[src/rtl/oam_dma.sv]
// oam_dma: sprite OAM DMA engine. A CPU write of a page number to
// TRIGGER_ADDR stalls the CPU and copies {page,00}..{page,FF} to OAM_DATA_ADDR.
// Ports: clk_ph1/rst (async, active low); cpu_addr/cpu_dout/cpu_rw snoop the CPU;
// Data_bus is read data; cpu_rdy stalls the CPU; bus_own/dma_addr/dma_dout/dma_rw
// drive the system bus; dma_active flags any non-idle state. All outputs registered.
module oam_dma #(
    parameter logic [15:0] TRIGGER_ADDR  = 16'h4014,
    parameter logic [15:0] OAM_DATA_ADDR = 16'h2004
) (
    input  logic        clk_ph1,
    input  logic        rst,
    input  logic [15:0] cpu_addr,
    input  logic [7:0]  cpu_dout,
    input  logic        cpu_rw,
    input  logic [7:0]  Data_bus,
    output logic        cpu_rdy,
    output logic        bus_own,
    output logic [15:0] dma_addr,
    output logic [7:0]  dma_dout,
    output logic        dma_rw,
    output logic        dma_active
);

    typedef enum logic [2:0] {
        IDLE,
        HALT,
        ALIGN,
        READ,
        WRITE
    } state_t;

    state_t      state;
    state_t      state_nx;
    logic        parity;
    logic [7:0]  page;
    logic [7:0]  page_nx;
    logic [7:0]  idx;
    logic [7:0]  idx_nx;
    logic [7:0]  data_q;
    logic [7:0]  data_nx;
    logic [15:0] addr_nx;
    logic [7:0]  dout_nx;
    logic        rw_nx;

    always_comb begin
        state_nx = state;
        page_nx  = page;
        idx_nx   = idx;
        data_nx  = data_q;
        unique case (state)
            IDLE: begin
                if (!cpu_rw && cpu_addr == TRIGGER_ADDR) begin
                    page_nx  = cpu_dout;
                    idx_nx   = 8'h00;
                    state_nx = HALT;
                end
            end
            // The CPU only honours RDY on read cycles, so wait for one.
            // Reads must land on even parity; ALIGN burns the odd cycle.
            HALT: begin
                if (cpu_rw) begin
                    state_nx = parity ? READ : ALIGN;
                end
            end
            ALIGN: state_nx = READ;
            READ: begin
                data_nx  = Data_bus;
                state_nx = WRITE;
            end
            WRITE: begin
                idx_nx   = idx + 8'd1;
                state_nx = (idx == 8'hFF) ? IDLE : READ;
            end
            default: state_nx = IDLE;
        endcase

        // Bus outputs are computed for the coming state so they can be
        // registered; outside READ/WRITE they hold.
        addr_nx = dma_addr;
        dout_nx = dma_dout;
        rw_nx   = dma_rw;
        if (state_nx == READ) begin
            addr_nx = {page_nx, idx_nx};
            rw_nx   = 1'b1;
        end else if (state_nx == WRITE) begin
            addr_nx = OAM_DATA_ADDR;
            rw_nx   = 1'b0;
            dout_nx = data_nx;
        end
    end

    always_ff @(posedge clk_ph1 or negedge rst) begin
        if (!rst) begin
            state      <= IDLE;
            parity     <= 1'b0;
            page       <= 8'h00;
            idx        <= 8'h00;
            data_q     <= 8'h00;
            cpu_rdy    <= 1'b1;
            bus_own    <= 1'b0;
            dma_active <= 1'b0;
            dma_rw     <= 1'b1;
            dma_addr   <= 16'h0000;
            dma_dout   <= 8'h00;
        end else begin
            state      <= state_nx;
            parity     <= ~parity;
            page       <= page_nx;
            idx        <= idx_nx;
            data_q     <= data_nx;
            cpu_rdy    <= (state_nx == IDLE);
            bus_own    <= (state_nx == READ) || (state_nx == WRITE);
            dma_active <= (state_nx != IDLE);
            dma_rw     <= rw_nx;
            dma_addr   <= addr_nx;
            dma_dout   <= dout_nx;
        end
    end

endmodule

[config.mk]
export PLATFORM = ihp-sg13g2
export DESIGN_NAME = oam_dma
export DESIGN_NICKNAME = d
export VERILOG_FILES = /design/src/rtl/oam_dma.sv
export SDC_FILE = /design/constraint.sdc
export NUM_CORES = 1
export LEC_CHECK = 0
export BUFFER_PORTS_ARGS = -buffer_cell sg13g2_buf_4
export CAP_MARGIN = 30
export CORE_MARGIN = 20
export CORE_UTILIZATION = 30
export CTS_BUF_LIST = sg13g2_buf_16
export CTS_CLUSTER_DIAMETER = 80
export CTS_CLUSTER_SIZE = 5
export DETAILED_ROUTE_END_ITERATION = 7
export PLACE_DENSITY = 0.5
export SLEW_MARGIN = 30
export SYNTH_ARGS = -nofsm -noshare
export SYNTH_HDL_FRONTEND = slang
export SYNTH_SLANG_ARGS = --single-unit
[constraint.sdc]
create_clock -name clk_ph1 -period 1.5 [get_ports clk_ph1]
set_clock_uncertainty 0.15 [all_clocks]
set_input_delay 0.45 -clock clk_ph1 [delete_from_list [all_inputs] [get_ports clk_ph1]]
set_output_delay 0.45 -clock clk_ph1 [all_outputs]
set_load 0.05 [all_outputs]
==> flow_summary.yaml, run 1 <==
timing:
  tightest_slew_ps: 252
  report.final.slew_viol_count: 0
  min_period_ps: 1490
  rsz_0062_raised_after_global_routing: "true"
  achievable-frequency_ghz: 0.671
  final-setup-viol-count: 0
  pins_over_their_fanout_limit: 0
  worst_slack_ps: 9.16
  timing_hold_violations_final: 0
  final.period_utilization_pct: 99.4
  slew-limit-headroom_pct: 89.9
placed_design:
  place_hpwl_mm: 5.89
  dp_cells: 279
  dpl_worst_slack_ps: -157
  gp_routability_congestion: 0.481
  numPortBuffers: 62
clock_tree:
  clock_transition_time_at_the_flip_flop_clock_pins_of_the_worst_setup_and_hold_paths_ps: 20
  clk-insertion-delay-late_ps: 160
  hold_buffers: 0
  htreeDepth: 3
  clock-sinks: 48
  cts_root_buffer: "sg13g2_buf_16"
  cts_inserted_buffers: 9
  tritoncts: "built"
  ctsLongestPathBuffers: 2
drt:
  route.layer.metal2.wl_mm: 4.14
  drc_errors: 0
  post_drt_wl_per_cell_um: 25.3
  final_routed_wirelength_across_all_metal_layers_mm: 7.31
  postRouteAntennaNets: 0
  initial_detailed_routing_violation_count: 45
  routed-wl-metal3_mm: 3.15
  drtPass1Iterations: 4
  vias: 1591
  via_per_inst: 5.51
  wl_metal4_um: 24
synthesis:
  synthesis.area_per_instance_um2: 20.4
  synth_flop_cell: "sg13g2_dfrbpq_1"
  synth_seq_cells: 48
  synth.largest_area_cell: "sg13g2_dfrbpq_1"
  ys_seq_area_share_pct: 60.0
  synth_area_leaders: "sg13g2_dfrbpq_1 (60%), sg13g2_mux2_1 (10%), sg13g2_a21oi_1 (4.2%), sg13g2_nand2_1 (2.8%), sg13g2_and2_1 (1.9%)"
  post_synth_instance_area_mm2: 0.00392
  synth.net_count: 227
  synthDistinctLibCells: 31
  synth_warnings: 1
  synthesis.instances: 192
  synth.top_cell.area_share_pct: 60.0
cells_and_area:
  sequential_cell_area_mm2: 0.00235
  final_standard_cell_utilization_of_the_core_pct: 44.3
  ratio_of_cells_with_drive_above_1_in_the_final_layout_pct: 30.8
  insertedDiodeCount: 0
  multi_input_area_mm2: 0.00142
  instances_no_fill: 289
  nNetsFinal: 326
  area_delta_synth_final_pct: 41.0
  n_fill_cell: 736
floorplan:
  ios: 63
  core-area_mm2: 0.0125
  start_util_pct: 31.4
  die_height_um: 154
  num_tap_cells: 0
  num_rows: 29
  fp.dieW_um: 154
  die-area_mm2: 0.0238
critical_path:
  launching_element_type_of_the_critical_path: "input pin"
  worst-r2r-cell-count: 6
  critical_path_required_ps: 1390
  worstReg2RegStart: "state[0]"
  reg2reg_setup_slack_ps: 200
  critical_register_to_register_path_endpoint: "dma_rw"
  path_class: "input pin to register"
  setup.worst_path.end_class: "register"
  arrival_ps: 1380
  critical_path.max_fanout: 8
grt:
  antenna_violations_before_repair: 0
  global_route_wire_length_before_repair_mm: 11.9
  vias_in_the_first_global_route: 1821
  largest_net_degree_at_the_start_of_global_routing: 9
  groute.usage.overall_pct: 4.49
  grt_ovf: 0
hold_path:
  hold_path_startpoint: "parity"
  hold_path_end: "parity"
  hp-class: "register to register"
  number_of_cells_on_the_worst_hold_path: 1
pwr:
  power-per-cell-area_mw_per_mm2: 961
  total_leakage_power_uw: 0.481
  ir_worst_vdd_mv: 14.2
  total_design_power_uw: 5310
status:
  status: "finished, final reports clean"
job:
  drv_cap: 0
[Yosys cell counts, drive strengths merged (3+ instances only)]
cell,count
nand4,5
nor2,11
and4,3
xor2,3
and2,8
nor4,4
xnor2,3
mux2,22
a22oi,3
nand2b,3
nand3,5
nand2,15
nor2b,5
a21oi,18
o21ai,6
nor3,4
inv,8
dfrbpq,48
buf,10
[cell families (layout without fill, tap and decap cells)]
family / after synthesis / count (layout) / share of synthesized area (%)
xor gates and xnor gates: 6 / 6 / 2.22
and+or+nand+nor: 69 / 69 / 16.8
muxes: 22 / 22 / 10.2
DFF: 48 / 48 / 60.0
AOI/OAI and AO/OA: 29 / 29 / 7.03
buffers and inverters: 18 / 115 / 3.84
[placed cells by master (no fill, tap or decap), drive strengths merged]
master | Yosys | final
nand3b | 1 | 1
mux2 | 22 | 22
buf | 10 | 107
xor2 | 3 | 3
nor2b | 5 | 5
o21ai | 6 | 6
nand2b | 3 | 3
and4 | 3 | 3
nand3 | 5 | 5
or2 | 1 | 1
nand4 | 5 | 5
xnor2 | 3 | 3
a21oi | 18 | 18
or3 | 1 | 1
nor2 | 11 | 11
nor4 | 4 | 4
and3 | 2 | 2
nand2 | 15 | 15
a22oi | 3 | 3
and2 | 8 | 8
a21o | 2 | 2
inv | 8 | 8
or4 | 1 | 1
dfrbpq | 48 | 48
nor3 | 4 | 4
[repair_timing]
item	4_1_cts	5_1_grt
setup buffers	0	1
gates resized for setup	0	2
endpoints found under the setup margin	0	8
[worst max-delay path by stage]
stage                      from      end  slack (ps)  depth (start not counted)
global route        cpu_addr[1]  page[1]         -70                          7
CTS                 cpu_addr[1]  page[2]          20                          7
floorplan           cpu_addr[1]  page[0]         -70                          6
global placement    cpu_addr[1]  page[1]        -160                          7
detailed placement  cpu_addr[1]  page[0]        -160                          7
finish              cpu_addr[1]  page[4]           9                          7
[worst max-delay path: stages]
cell and delay (ps):
sg13g2_buf_16 60, sg13g2_or4_1 210, sg13g2_nor4_2 90, sg13g2_nand4_1 200, sg13g2_nor2_2 120, sg13g2_buf_8 110, sg13g2_mux2_1 150
[cell type report]
class,instances,area share (%)
Sequential cell,48,42.5
Multi-Input combinational cell,126,25.7
Timing Repair Buffer,98,23.6
Clock buffer,9,7.38
Inverter,8,0.788
[layer usage]
layer   part of all wire, %  global-route usage, %  vias to the layer above
Metal4                 0.33                      0                        0
Metal5                    0                      0                        -
Metal3                   43                   7.20                        6
Metal1                    -                      -                      903
Metal2                   57                   11.2                      682
[per-stage QoR]
| stage | instance area (µm²) | setup TNS (ps) | hold WS (ps) |
|---|---|---|---|
| 4_1_cts | 5490 | 0 | 113 |
| 6_report | 5530 | 0 | 110 |
| 2_1_floorplan | 3920 | -531 | 88.9 |
| 3_5_place_dp | 5080 | -1790 | 106 |
| 3_3_place_gp | 5080 | -2070 | 109 |
| 5_1_grt | 5530 | -509 | 128 |
[flip-flops by register name, indices dropped and copies added (netlist names)]
name	count
idx	8
dma_rw	1
cpu_rdy	1
page	8
state	3
dma_dout	8
dma_addr	16
bus_own	1
dma_active	1
parity	1
[report_power, final]
group          internal (µW)  switching (µW)
registers               2260             136
clock network            870             360
logic                    757             931
No activity file was read; power rests on OpenSTA's default activity.
==> run 2: changes to the inputs <==
--- a/config.mk
+++ b/config.mk
@@ -13,6 +13,7 @@
 export CTS_CLUSTER_DIAMETER = 80
 export CTS_CLUSTER_SIZE = 5
 export DETAILED_ROUTE_END_ITERATION = 7
+export MAX_ROUTING_LAYER = Metal4
 export PLACE_DENSITY = 0.5
 export SLEW_MARGIN = 30
 export SYNTH_ARGS = -nofsm -noshare
==> run 2 against run 1 <==
  * Worst setup slack worse by 2.1 ps
  * Clock power barely moved
  * Die area is the same
  * Utilization unchanged
  * Critical path type unchanged
  * Largest cell class unchanged
==> flow_summary.yaml, run 2 (same netlist as run 1, synthesis figures left out) <==
drt:
  initial_detailed_routing_violation_count: 42
  wl_metal4_um: 22
  drc_errors: 0
  vias: 1586
  route.layer.metal2.wl_mm: 4.11
  postRouteAntennaNets: 0
  final_routed_wirelength_across_all_metal_layers_mm: 7.29
  via_per_inst: 5.49
  routed-wl-metal3_mm: 3.15
  post_drt_wl_per_cell_um: 25.2
  drtPass1Iterations: 4
floorplan:
  fp.dieW_um: 154
  num_rows: 29
  core-area_mm2: 0.0125
  die_height_um: 154
  num_tap_cells: 0
  ios: 63
  die-area_mm2: 0.0238
  start_util_pct: 31.4
grt:
  vias_in_the_first_global_route: 1834
  antenna_violations_before_repair: 0
  globalRoutemetal3Util_pct: 7.28
  largest_net_degree_at_the_start_of_global_routing: 9
  groute.usage.overall_pct: 6.24
  use_metal2_pct: 11.1
  grtUsagemetal4_pct: 0
  global_route_wire_length_before_repair_mm: 11.9
  grt_ovf: 0
  busiest_layer: "Metal2"
cells_and_area:
  top_register: "dma_addr"
  final_standard_cell_utilization_of_the_core_pct: 44.3
  finish.instance_area_mm2: 0.00553
  leading_cell_types_in_the_layout_fill_and_taps_excluded: "sg13g2_buf_4 (64), sg13g2_dfrbpq_1 (48), sg13g2_mux2_1 (22), sg13g2_buf_1 (22), sg13g2_a21oi_1 (18)"
  layout_commonest_cell: "sg13g2_buf_4"
  insertedDiodeCount: 0
  nNetsFinal: 326
  largest_register_ff_count: 16
  instances_no_fill: 289
  area_delta_synth_final_pct: 41.0
  ratio_of_cells_with_drive_above_1_in_the_final_layout_pct: 30.8
clock_tree:
  cts_root_buffer: "sg13g2_buf_16"
  cts_inserted_buffers: 9
  htreeDepth: 3
  tritoncts: "built"
  clk-insertion-delay-late_ps: 160
  clock_transition_time_at_the_flip_flop_clock_pins_of_the_worst_setup_and_hold_paths_ps: 20
  ctsLongestPathBuffers: 2
  clock-sinks: 48
critical_path:
  arrival_ps: 1380
  cp_top_family: "simple AND/OR/NAND/NOR gates"
  cp_num_buf_inv: 2
  critical_path.max_stage_delay_ps: 210
  launching_element_type_of_the_critical_path: "input pin"
  slowest_stage: "sg13g2_or4_1"
  critical_path_required_ps: 1390
  path_class: "input pin to register"
  setup.worst_path.end_class: "register"
  worst_path_cell_trace: "buf_16, or4_1, nor4_2, nand4_1, nor2_2, buf_8, mux2_1"
  critical_path.max_fanout: 8
pwr:
  total_leakage_power_uw: 0.481
  ir_worst_vdd_mv: 14.2
  total_design_power_uw: 5310
  power-per-cell-area_mw_per_mm2: 960
placed_design:
  dp_cells: 279
  place_area_mm2: 0.00508
  gp_routability_congestion: 0.591
  place_hpwl_mm: 5.89
  numPortBuffers: 62
timing:
  rsz_0062_raised_after_global_routing: "true"
  report.final.slew_viol_count: 0
  achievable-frequency_ghz: 0.670
  hold-worst-slack_ps: 110
  final-setup-viol-count: 0
  final.period_utilization_pct: 99.5
  tightest_slew_ps: 254
  min_period_ps: 1490
  pins_over_their_fanout_limit: 0
  slew-limit-headroom_pct: 89.9
  timing_hold_violations_final: 0
job:
  drv_cap: 0
hold_path:
  hp-class: "register to register"
status:
  status: "finished, final reports clean"
-- run 2: path summary, 6_finish.rpt --
check                                 start  cells past startpoint  slack, ps            to
max in group asynchronous               rst                      3        540       page[6]
worst max register to register     state[0]                      6        200        dma_rw
min in group asynchronous               rst                      2        460  dma_addr[11]
worst min-delay path                 parity                      1        110        parity
worst max-delay path            cpu_addr[1]                      7          7       page[4]
worst min register to register       parity                      1        110        parity
-- run 2: layout make-up --
class	instances	area [µm²]
Multi-Input combinational cell	126	1420
Clock buffer	9	408
Sequential cell	48	2350
Fill cell	736	6940
Timing Repair Buffer	98	1310
Inverter	8	43.5
-- run 2: worst reg2reg max path, delay by kind of cell, from the launching register on --
| kind | cells | stage delay, ps |
|---|---|---|
| buf+inv | 2 | 240 |
| simple gates | 4 | 550 |
| flops | 1 | 240 |
-- run 2: per-stage QoR --
step	TNS, ps	setup WS (ps)
floorplan	-531	-66.4
global placement	-2070	-160
detailed placement	-1790	-157
CTS	0	15.7
global route	-510	-74.3
finish	0	7.06
-- run 2: metal layers --
layer / vias to the layer above / part of all wire (%)
Metal5: - / 0
Metal4: 0 / 0.30
Metal3: 4 / 43
Metal2: 680 / 56
Metal1: 902 / -
-- run 2: what timing repair did --
item | CTS | global route
setup endpoints to repair | 0 | 8
gates resized for setup | 0 | 2
hold buffers | 0 | 0
setup buffers | 0 | 1
-- run 2: power by group --
| group | internal (µW) | switching (µW) | total (µW) |
|---|---|---|---|
| logic | 757 | 930 | 1690 |
| clock network | 870 | 361 | 1230 |
| registers | 2260 | 135 | 2390 |
==> run 3: changes to the inputs <==
--- a/config.mk
+++ b/config.mk
@@ -5,6 +5,7 @@
 export SDC_FILE = /design/constraint.sdc
 export NUM_CORES = 1
 export LEC_CHECK = 0
+export ABC_AREA = 1
 export BUFFER_PORTS_ARGS = -buffer_cell sg13g2_buf_4
 export CAP_MARGIN = 30
 export CORE_MARGIN = 20
==> run 3 against run 2 <==
  * Maximum frequency is 5.8% higher
  * Utilization decreased by 1.9 points
  * Final area increased by 1.5%
  * Combinational power is 4% lower
  * Hold slack got worse by 26 ps
  * Cell count rose by 21%
  * Non-clock buffer count decreased by 1
  * Total power decreased by 1.1%
  * Clock power is essentially flat
  * Die area rose by 3.4%
  * Global-route usage grew 0.082 points
  * Via count grew 10%
  * Critical path type unchanged
  * Critical endpoint is now dma_addr[13]
==> flow_summary.yaml, run 3 <==
status:
  status: "finished, final reports clean"
critical_path:
  arrival_ps: 1310
  crit_cells: 11
  slowest_stage: "sg13g2_nor3_2"
  critical_path_required_ps: 1400
  critical_path.max_fanout: 8
  launching_element_type_of_the_critical_path: "input pin"
  cp_common_cell: "sg13g2_nor2_2"
  reg2reg_setup_slack_ps: 200
  critical_register_to_register_path_endpoint: "dma_addr[12]"
  cp_top_family: "simple AND/OR/NAND/NOR gates"
  worst_path_cell_trace: "buf_4, nor2_2, nand2_2, inv_2, nand3_1, nor3_2, nor2_2, nor2b_2, buf_8, nand2_1, nor2b_1"
  setup.worst_path.end_class: "register"
  critical_path.max_stage_delay_ps: 130
  worst_setup_path_startpoint: "cpu_addr[1]"
  critical_path.endpoint: "dma_addr[13]"
  path_class: "input pin to register"
  worst-r2r-cell-count: 11
  worstReg2RegStart: "idx[0]"
  cp_num_buf_inv: 3
cells_and_area:
  ratio_of_cells_with_drive_above_1_in_the_final_layout_pct: 33.7
  top_register: "dma_addr"
  final_standard_cell_utilization_of_the_core_pct: 42.4
  instances_no_fill: 350
  nNetsFinal: 387
  finish.instance_area_mm2: 0.00561
  largest_register_ff_count: 16
  leading_cell_types_in_the_layout_fill_and_taps_excluded: "sg13g2_buf_4 (64), sg13g2_nand2_1 (52), sg13g2_dfrbpq_1 (48), sg13g2_inv_1 (33), sg13g2_nand3_1 (27)"
  n_fill_cell: 816
  insertedDiodeCount: 0
  area_delta_synth_final_pct: 36.8
  layout_commonest_cell: "sg13g2_buf_4"
synthesis:
  synth_area_leaders: "sg13g2_dfrbpq_1 (57%), sg13g2_nand2_1 (9.2%), sg13g2_nand3_1 (6.0%), sg13g2_nand2_2 (5.3%), sg13g2_inv_1 (4.4%)"
  post_synth_instance_area_mm2: 0.00410
  ys_seq_area_share_pct: 57.3
  synthesis.area_per_instance_um2: 16.3
  yosysMostFrequentCell: "sg13g2_nand2_1"
  synthesis.instances: 252
  synth_warnings: 1
  synth.top_cell.area_share_pct: 57.3
  synth.net_count: 287
  synth.largest_area_cell: "sg13g2_dfrbpq_1"
  synth_flop_cell: "sg13g2_dfrbpq_1"
  netlist_top_cells_count: "sg13g2_nand2_1 (52), sg13g2_dfrbpq_1 (48), sg13g2_inv_1 (33), sg13g2_nand3_1 (27), sg13g2_nand2_2 (20)"
  synthDistinctLibCells: 21
  synth_seq_cells: 48
drt:
  routed-wl-metal3_mm: 3.13
  vias: 1748
  post_drt_wl_per_cell_um: 22.3
  via_per_inst: 4.99
  postRouteAntennaNets: 0
  route.layer.metal2.wl_mm: 4.64
  top_layer_used: "Metal4"
  drtPass1Iterations: 4
  wl_metal4_um: 47
  initial_detailed_routing_violation_count: 34
  final_routed_wirelength_across_all_metal_layers_mm: 7.82
  drc_errors: 0
grt:
  global_route_wire_length_before_repair_mm: 12.3
  antenna_violations_before_repair: 0
  largest_net_degree_at_the_start_of_global_routing: 9
  vias_in_the_first_global_route: 1975
  groute.usage.overall_pct: 6.32
  grt_ovf: 0
floorplan:
  die_height_um: 157
  ios: 63
  num_rows: 30
  die-area_mm2: 0.0246
  start_util_pct: 31.0
  core-area_mm2: 0.0132
  fp.dieW_um: 157
  num_tap_cells: 0
timing:
  worst_slack_ps: 88.8
  slew-limit-headroom_pct: 91.3
  report.final.slew_viol_count: 0
  timing_hold_violations_final: 0
  final-setup-viol-count: 0
  final.period_utilization_pct: 94.1
  min_period_ps: 1410
  pins_over_their_fanout_limit: 0
  achievable-frequency_ghz: 0.709
  tightest_slew_ps: 219
clock_tree:
  clock-sinks: 48
  ctsLongestPathBuffers: 2
  htreeDepth: 3
  tritoncts: "built"
  clock_transition_time_at_the_flip_flop_clock_pins_of_the_worst_setup_and_hold_paths_ps: 20
  cts_root_buffer: "sg13g2_buf_16"
  clk-insertion-delay-late_ps: 160
  cts_inserted_buffers: 9
placed_design:
  place_area_mm2: 0.00518
  place_hpwl_mm: 6.52
  dp_cells: 339
  numPortBuffers: 62
  gp_routability_congestion: 0.592
  dpl_worst_slack_ps: -99.4
pwr:
  total_leakage_power_uw: 0.517
  total_design_power_uw: 5250
  power-per-cell-area_mw_per_mm2: 936
  ir_worst_vdd_mv: 14.3
hold_path:
  hp-class: "register to register"
job:
  drv_cap: 0
-- run 3: changes by cell type in the layout (fill, tap and decap cells not counted), moves of 10 or more --
cell and change:
sg13g2_a21oi_1 -15, sg13g2_inv_1 +25, sg13g2_mux2_1 -22, sg13g2_nand2_1 +37, sg13g2_nand2_2 +20, sg13g2_nand3_1 +22
sg13g2_o21ai_1 +10
-- run 3: metrics by stage --
step                      setup TNS (ps)  hold WS (ps)
after floorplan                    -53.9          71.1
after global placement             -1260          81.2
after detailed placement           -1500          81.8
after CTS                              0          87.9
after global routing               -24.3          96.7
final                                  0          84.0
-- run 3: layer usage --
layer | up-vias | GRT usage (%)
Metal5 | - | -
Metal1 | 1025 | -
Metal2 | 715 | 12.4
Metal4 | 0 | 0
Metal3 | 8 | 6.53
-- run 3: kinds of logic (layout without fill, tap and decap cells) --
kind of cell / count (synthesis) / count (layout) / synth area share (%)
AOI/OAI and AO/OA: 19 / 19 / 4.20
xor gates and xnor gates: 1 / 1 / 0.354
buffers and inverters: 45 / 143 / 8.45
DFF: 48 / 48 / 57.3
and+or+nand+nor: 139 / 139 / 29.7
-- run 3: worst min path at each step --
| stage | cells past startpoint | endpoint | slack [ps] | startpoint |
|---|---|---|---|---|
| floorplan | 1 | parity | 70 | parity |
| global placement | 1 | parity | 80 | parity |
| detailed placement | 1 | parity | 80 | parity |
| CTS | 1 | parity | 90 | parity |
| global route | 1 | parity | 100 | parity |
| finish | 1 | parity | 80 | parity |
-- run 3: final cells by class --
class                      instances  area, µm²  share of cell area, %
inverter                          37        216                   3.85
clock buffer                       9        408                   7.27
timing repair buffer              97       1230                   21.8
sequential                        48       2350                   41.9
multi-input combinational        159       1410                   25.1
-- run 3: repair_timing --
action,4_1_cts,5_1_grt
endpoints found under the setup margin,0,11
resized for setup,0,1
hold buffers,0,0
setup buffers,0,2
-- run 3: power breakdown --
part	internal (µW)	total, µW	switching, µW
clock	870	1230	364
combinational	644	1620	973
sequential	2270	2400	128
total	3790	5250	1460
